<file path="src/rtl/bcd_counter_display.sv">
// Multi-digit BCD up/down counter with press edge detection, hold-to-repeat,
// wrap/saturate limits and registered seven-segment outputs per digit.

module bcd_counter_display_seg #(
    parameter bit ACTIVE_LOW = 1'b1,
    parameter bit RST_BLANK  = 1'b0
) (
    input  logic       i_Clk,
    input  logic       i_Rst_n,
    input  logic [3:0] i_Digit,
    input  logic       i_Blank,
    output logic [6:0] o_Seg
);
    localparam logic [6:0] POL     = ACTIVE_LOW ? 7'h7F : 7'h00;
    localparam logic [6:0] RST_PAT = RST_BLANK ? 7'h00 : 7'h3F;

    logic [6:0] pat;

    // Patterns are active-high here, bit 0 = A ... bit 6 = G; 10-15 show blank.
    always_comb begin
        pat = 7'h00;
        if (!i_Blank) begin
            case (i_Digit)
                4'd0:    pat = 7'h3F;
                4'd1:    pat = 7'h06;
                4'd2:    pat = 7'h5B;
                4'd3:    pat = 7'h4F;
                4'd4:    pat = 7'h66;
                4'd5:    pat = 7'h6D;
                4'd6:    pat = 7'h7D;
                4'd7:    pat = 7'h07;
                4'd8:    pat = 7'h7F;
                4'd9:    pat = 7'h6F;
                default: pat = 7'h00;
            endcase
        end
    end

    always_ff @(posedge i_Clk or negedge i_Rst_n) begin
        if (!i_Rst_n) o_Seg <= RST_PAT ^ POL;
        else          o_Seg <= pat ^ POL;
    end
endmodule

module bcd_counter_display #(
    parameter int NUM_DIGITS     = 2,
    parameter int MAX_VALUE      = 99,
    parameter bit WRAP           = 1'b1,
    parameter int REPEAT_DELAY   = 12500000,
    parameter int REPEAT_RATE    = 2500000,
    parameter bit BLANK_LEADING  = 1'b0,
    parameter bit SEG_ACTIVE_LOW = 1'b1
) (
    input  logic                      i_Clk,
    input  logic                      i_Rst_n,
    input  logic                      i_Up,
    input  logic                      i_Down,
    input  logic                      i_Clear,
    output logic [4*NUM_DIGITS-1:0]   o_Count,
    output logic [7*NUM_DIGITS-1:0]   o_Segments,
    output logic                      o_Wrap
);
    if (NUM_DIGITS < 1 || NUM_DIGITS > 4 || MAX_VALUE < 0 ||
        MAX_VALUE > 10**NUM_DIGITS - 1 || REPEAT_DELAY < 1 || REPEAT_RATE < 1) begin : g_bad_param
        $error("bcd_counter_display: illegal parameter combination");
    end

    function automatic logic [4*NUM_DIGITS-1:0] to_bcd(input int v);
        logic [4*NUM_DIGITS-1:0] r;
        int x;
        r = '0;
        x = v;
        for (int d = 0; d < NUM_DIGITS; d++) begin
            r[4*d +: 4] = 4'(x % 10);
            x = x / 10;
        end
        return r;
    endfunction

    localparam logic [NUM_DIGITS-1:0][3:0] MAX_BCD = to_bcd(MAX_VALUE);
    localparam int RMAX = (REPEAT_DELAY > REPEAT_RATE) ? REPEAT_DELAY : REPEAT_RATE;
    localparam int TW   = (RMAX > 1) ? $clog2(RMAX) : 1;
    localparam logic [TW-1:0] DLY_LOAD  = TW'(REPEAT_DELAY - 1);
    localparam logic [TW-1:0] RATE_LOAD = TW'(REPEAT_RATE - 1);

    typedef enum logic [1:0] {IDLE, DELAY, REPEAT, LOCK} state_t;

    state_t                         state_q, state_d;
    logic [TW-1:0]                  tmr_q, tmr_d;
    logic                           dir_q, dir_d;
    logic                           up_q, dn_q, clr_q;
    logic                           guard_q;
    logic                           up_press, dn_press, clr_press, held;
    logic                           step, step_up, wrap_evt;
    logic [NUM_DIGITS-1:0][3:0]     cnt_q, inc_v, dec_v, nxt_v;
    logic [NUM_DIGITS-1:0]          blank;
    logic [NUM_DIGITS-1:0][6:0]     seg;
    logic                           wrap_q;

    assign up_press  = i_Up & ~up_q;
    assign dn_press  = i_Down & ~dn_q;
    assign clr_press = i_Clear & ~clr_q;
    assign held      = dir_q ? i_Up : i_Down;

    // Ripple BCD increment/decrement; the limit handling picks between them.
    always_comb begin
        logic carry, borrow;
        inc_v  = cnt_q;
        dec_v  = cnt_q;
        carry  = 1'b1;
        borrow = 1'b1;
        for (int d = 0; d < NUM_DIGITS; d++) begin
            if (carry) begin
                if (inc_v[d] == 4'd9) inc_v[d] = 4'd0;
                else begin
                    inc_v[d] = inc_v[d] + 4'd1;
                    carry    = 1'b0;
                end
            end
            if (borrow) begin
                if (dec_v[d] == 4'd0) dec_v[d] = 4'd9;
                else begin
                    dec_v[d] = dec_v[d] - 4'd1;
                    borrow   = 1'b0;
                end
            end
        end
    end

    always_comb begin
        nxt_v    = cnt_q;
        wrap_evt = 1'b0;
        if (step_up) begin
            if (cnt_q == MAX_BCD) begin
                if (WRAP) begin
                    nxt_v    = '0;
                    wrap_evt = 1'b1;
                end
            end else begin
                nxt_v = inc_v;
            end
        end else begin
            if (cnt_q == '0) begin
                if (WRAP) begin
                    nxt_v    = MAX_BCD;
                    wrap_evt = 1'b1;
                end
            end else begin
                nxt_v = dec_v;
            end
        end
    end

    // LOCK holds off after a two-button chord until both are released.
    always_comb begin
        state_d = state_q;
        tmr_d   = tmr_q;
        dir_d   = dir_q;
        step    = 1'b0;
        step_up = dir_q;
        if (clr_press) begin
            state_d = IDLE;
        end else if (i_Up && i_Down) begin
            state_d = LOCK;
        end else begin
            case (state_q)
                IDLE: begin
                    if (!guard_q && (up_press || dn_press)) begin
                        step    = 1'b1;
                        step_up = up_press;
                        dir_d   = up_press;
                        tmr_d   = DLY_LOAD;
                        state_d = DELAY;
                    end
                end
                DELAY, REPEAT: begin
                    if (!held) begin
                        state_d = IDLE;
                    end else if (tmr_q == '0) begin
                        step    = 1'b1;
                        tmr_d   = RATE_LOAD;
                        state_d = REPEAT;
                    end else begin
                        tmr_d = tmr_q - TW'(1);
                    end
                end
                LOCK: begin
                    if (!i_Up && !i_Down) state_d = IDLE;
                end
                default: state_d = IDLE;
            endcase
        end
    end

    // guard_q suppresses a false press when a button is still held as reset releases.
    always_ff @(posedge i_Clk or negedge i_Rst_n) begin
        if (!i_Rst_n) begin
            up_q    <= 1'b0;
            dn_q    <= 1'b0;
            clr_q   <= 1'b0;
            guard_q <= 1'b1;
            state_q <= IDLE;
            tmr_q   <= '0;
            dir_q   <= 1'b0;
            cnt_q   <= '0;
            wrap_q  <= 1'b0;
        end else begin
            up_q    <= i_Up;
            dn_q    <= i_Down;
            clr_q   <= i_Clear;
            guard_q <= guard_q & (i_Up | i_Down);
            state_q <= state_d;
            tmr_q   <= tmr_d;
            dir_q   <= dir_d;
            wrap_q  <= 1'b0;
            if (clr_press) begin
                cnt_q <= '0;
            end else if (step) begin
                cnt_q  <= nxt_v;
                wrap_q <= wrap_evt;
            end
        end
    end

    always_comb begin
        logic zero_up;
        blank   = '0;
        zero_up = 1'b1;
        for (int d = NUM_DIGITS - 1; d > 0; d--) begin
            zero_up  = zero_up && (cnt_q[d] == 4'd0);
            blank[d] = BLANK_LEADING && zero_up;
        end
    end

    for (genvar g = 0; g < NUM_DIGITS; g++) begin : g_seg
        bcd_counter_display_seg #(
            .ACTIVE_LOW (SEG_ACTIVE_LOW),
            .RST_BLANK  (BLANK_LEADING && (g > 0))
        ) u_seg (
            .i_Clk   (i_Clk),
            .i_Rst_n (i_Rst_n),
            .i_Digit (cnt_q[g]),
            .i_Blank (blank[g]),
            .o_Seg   (seg[g])
        );
    end

    assign o_Count    = cnt_q;
    assign o_Segments = seg;
    assign o_Wrap     = wrap_q;
endmodule

</file>
<file path="config.mk">
export PLATFORM = asap7
export DESIGN_NAME = bcd_counter_display
export DESIGN_NICKNAME = d
export VERILOG_FILES = /design/src/rtl/bcd_counter_display.sv
export SDC_FILE = /design/constraint.sdc
export NUM_CORES = 1
export LEC_CHECK = 0
export BUFFER_PORTS_ARGS = -buffer_cell BUFx4_ASAP7_75t_R
export CORE_AREA = 2 2 10.6 10.8
export CORNER = BC
export CTS_CLUSTER_DIAMETER = 5
export DETAILED_ROUTE_END_ITERATION = 6
export DIE_AREA = 0 0 12.6 12.8
export GPL_ROUTABILITY_DRIVEN = 0
export PLACE_DENSITY = 0.95
export SKIP_CTS_REPAIR_TIMING = 1
export SLEW_MARGIN = 20
export SYNTH_ARGS = -nofsm -noshare
export SYNTH_HDL_FRONTEND = slang
export SYNTH_SLANG_ARGS = --single-unit
</file>
<file path="constraint.sdc">
# times in ps, capacitances in fF
create_clock -name i_Clk -period 515 [get_ports i_Clk]
set_input_delay 103 -clock i_Clk [delete_from_list [all_inputs] [get_ports i_Clk]]
set_output_delay 103 -clock i_Clk [all_outputs]
set_load 2 [all_outputs]
</file>
# Word level (Yosys, flattened, before mapping)
# Memories as Yosys holds them, arrays and structs flattened.
# Cells that the tools add are included.
# word_totals
n_memories	2
out_inout_bits	23
register_bits	54
in_bits	5
rom_bits	224
# op_classes
addsub	5
n_bitwise	12
n_reduce_logical	19
muxes	40
eq_ne	12
# mem_list
name	depth	width	read_ports	rd_clocked_by_memory_dff	wr	line	rtl
(no name shown)	16	7	1	0	0	23	case (i_Digit)
(no name shown)	16	7	1	0	0	23	
# op_table
operator	count
$mux 24	3
$pmux 24 s2	1
$mux 8	5
$logic_not 24->1	1
$mux 4	6
$sub 24x1->24 const B	1
$mux 1	17
$not 7->7	2
$mux 2	6
$add 4x1->4 const B	2
$eq 4x4->1 const B	2
$eq 8x8->1 const B	1
$logic_not 4->1	2
$logic_not 8->1	1
$ne 4x4->1 const B	2
$sub 4x1->4 const B	2
$pmux 2 s3	1
$reduce_and 3->1	2
$ne 5x5->1 const B	1
$not 1->1	5
$reduce_and 5->1	1
$and 1x1->1	4
$eq 2x2->1 const B	2
$ne 2x2->1 const B	2
other kinds (11)	16

# Longest topological paths before layout
# logic_depth
depth_word	11
depth_mapped	10

# By module
# A second synthesis with hierarchy kept.
# unflattened
cells_unflattened	388
hier_area_um2	52.459
# by_module_without_submodules
mod	seq_area_each_um2	cells_each	area_per_inst_um2	instances
bcd_counter_display	15.163	296	40.182	1
bcd_counter_display_seg at g_seg[1].u_seg	2.654	46	6.167	1
bcd_counter_display_seg at g_seg[0].u_seg	2.654	46	6.109	1

# Worst setup path after synthesis
# Ideal clock, no wire load.
# synth_timing
path_kind	input-to-reg
startpoint	in i_Up
endpoint	reg cnt_q, in the netlist o_Count[1]
required_ps	500.3
path_buffers	2
arrival_time_ps	288.4
path_slack_ps	211.9
path_stages	10
cell_sequence	BUFx3 > AO22x1 > AND4x2 > AO21x2 > AND2x2 > INVx2 > BUFx4f > XNOR2x2 > AND3x1 > OA21x2
# synth_between
elab_chain_cells	10
# synth_rtl
item	line	rtl
from (decl)	56	input logic i_Up,
$and 1x1->1	100	assign up_press = i_Up & ~up_q;
$logic_or 1x1->1	168	if (!guard_q && (up_press || dn_press)) begin
$logic_and 1x1->1	168	
$mux 1	168	
$mux 1	166	case (state_q)
$mux 1 (2 in series)	--	
$mux 8	133	if (step_up) begin
$mux 8	218	end else if (step) begin
$mux 8	216	if (clr_press) begin
to (signal assigned)	219	cnt_q <= nxt_v;
to (decl)	95	logic [NUM_DIGITS-1:0][3:0] cnt_q, inc_v, dec_v, nxt_v;
# Several ways; a longest one is shown, not always the timed one. The select of a mux whose other input is x is not followed.
# A chain may end at the register's enable or synchronous reset.

# Final worst setup path
# layout_timing
startpoint	reg cnt_q, in the netlist o_Count[0]
endpoint	out o_Count[0]
# layout_rtl
item	line	rtl
to (decl)	59	output logic [4*NUM_DIGITS-1:0] o_Count,
# No word-level cell between the ends.

==> results.yml <==
placed_design:
  port-buffer-count: 27
  pre_cts_ws_ps: 179
  post-dp-hpwl_um: 607
die:
  start_util: 0.631
  fp.dieH_um: 12.8
  die_w_um: 12.6
  row_count: 32
  ios: 28
  dieArea_um2: 161
  core_um2: 73.7
synth:
  postSynthCellCount: 329
  synth_area_leaders: "DFFASRHQNx1 44%, AO21x1 5.1%, NAND2x1 4.9%, AND3x1 4.1%, AND4x1 4.0%"
  ys_async_sr_fraction: 1.00
  ys_warn_count: 1
  yosysMostFrequentCell: "DFFASRHQNx1"
  ys.flop_type: "DFFASRHQNx1"
  synth_top_cell_area_share: 0.440
  synthesis.area_um2: 46.5
  avgSynthCellArea_um2: 0.141
  seq_area_frac_synth: 0.440
  yosysTopAreaCell: "DFFASRHQNx1"
  ys_seq_elements: 54
  synth_cell_types: 35
  synthTopCellsByCount: "54 x DFFASRHQNx1, 38 x INVx1, 27 x AO21x1"
status:
  status: "complete, no violations"
grt:
  track_usage: 0.0601
  grt_overflow: 0
  grt_pass1_vias: 2895
  grt_max_degree: 55
  grt_first_pass_wirelength_um: 1320
worst_setup_path:
  startpoint_type: "flip-flop"
  crit_path_end_kind: "output port"
  cp.required_ps: 412
  worstPathCellList: "INVx1 > BUFx4"
  cpPeakStageDelay_ps: 71
  crit_family: "buffers and inverters"
  critPathBufInv: 2
  cp_slowest_cell: "DFFASRHQNx1"
  critPathKind: "reg -> out"
  critPathMaxFanout: 11
  cp.arrival_ps: 195
routing:
  firstDrtPassIters: 4
  routed_wl_um: 803
  drt_iter0_drc: 101
  wl_per_cell_um: 1.74
  via_count: 3187
  dr_wl_m4_um: 96
  drt-m2-wl_um: 253
  wl_m3_um: 437
  avgViaCountPerCell: 6.91
  drc: 0
  ant_nets: 0
power_and_ir_drop:
  total_power_mw: 0.525
  p_leak_nw: 26.3
  ir_drop_mv: 2.51
  power_density_mw_per_mm2: 10000
job:
  maxCapViolations: 0
clocking:
  clockBufferDepth: 2
  clock_latency_ps: 44
  cts.sinks: 54
  clkTransAtPathRegs_ps: 35
  cts_tree: "built"
  cts_inserted_buffers: 5
  h-tree-depth: 2
  cts-root-buf: "BUFx2"
sta:
  tns_ps: 0
  slew_headroom: 0.608
  period_share: 0.578
  period_minus_slack_ps: 298
  fin_ws_ps: 217
  rsz0062_at_grt: "false"
  setup_violations: 0
  slew_violations: 0
  worstMarginPinSlew_ps: 125
  max_freq_mhz: 3360
  finalClockSkew_ps: 5.14
  hold_violations: 0
layout:
  syn2layout_area_growth_pct: 12.5
  drive_gt1_frac: 0.229
  nets: 401
  antenna-diode-count: 0
  utilization: 0.709
worst_hold_path:
  hp-class: "reg -> reg"
==> metrics by stage <==
stage / hold slack (ps) / cell area, um2 / std cells
2_1_floorplan: 39.7 / 48.8 / 382
3_3_place_gp: 41.9 / 51.7 / 453
3_5_place_dp: 42.2 / 51.7 / 453
4_1_cts: 42.0 / 52.3 / 461
5_1_grt: 43.3 / 52.3 / 461
6_report: 42.0 / 52.3 / 461
==> sequential cells by signal, summed over array words and instances (netlist names) <==
signal / cells
dn_q: 1
tmr_q: 24
guard_q: 1
clr_q: 1
state_q: 2
o_Count: 8
o_Wrap: 1
dir_q: 1
up_q: 1
g_seg.u_seg.o_Seg: 14
==> cells by family (layout without fill, tap and decap cells) <==
group,after synthesis,in the layout,synth area share
AND/OR/NAND/NOR,125,125,0.255
flip-flops,54,54,0.440
buffers and inverters,59,74,0.0743
AO/OA/AOI/OAI,74,74,0.174
other,1,54,0.000941
XOR/XNOR,16,16,0.0555
==> layout make-up <==
cell class | count | area (um2)
flip-flops and latches | 54 | 20.5
fillers | 364 | 21.4
inverters | 39 | 1.72
clock buffers | 6 | 0.437
multi-input cells | 215 | 22.5
well taps | 64 | 1.87
clock inverters | 2 | 0.160
repair buffers | 27 | 2.76
tie cells | 54 | 2.36
==> routing by layer <==
layer,global-route usage,part of all wire
M5,0.0116,0.020
M4,0.0191,0.12
M7,0,0
M3,0.132,0.54
M6,0,0
M2,0.127,0.32
==> where the power goes <==
group          leakage (nW)  internal [mW]  total (mW)  switching (mW)
combinational          19.8          0.129       0.247           0.119
clock                 0.375         0.0184      0.0682          0.0498
sequential             6.09          0.169       0.209          0.0400
total                  26.3          0.316       0.525           0.209
==> worst paths after layout <==
kind	startpoint	to	slack, ps	cells after the start
hold reg to reg	tmr_q[23]$_DFFE_PN0P_	tmr_q[23]$_DFFE_PN0P_	42	1
max in group asynchronous	i_Rst_n	guard_q$_DFF_PN1_	381	1
setup / recovery	o_Count[0]$_DFFE_PN0P_	o_Count[0]	217	2
setup reg to reg	tmr_q[0]$_DFFE_PN0P_	o_Count[6]$_DFFE_PN0P_	232	7
hold / removal	tmr_q[23]$_DFFE_PN0P_	tmr_q[23]$_DFFE_PN0P_	42	1
min in group asynchronous	i_Rst_n	tmr_q[20]$_DFFE_PN0P_	65	1
==> cell usage in the layout (no fill, tap or decap), types with 9 or more instances in the layout <==
cell / n
BUFx4: 27
DFFASRHQNx1: 54
AND3x1: 22
AND2x2: 17
NOR2x1: 12
XNOR2x2: 9
AND4x1: 18
NAND2x1: 26
INVx1: 38
AO21x1: 27
OR3x1: 15
TIEHIx1: 54
OA21x2: 9
(Power assumes the default switching activity.)
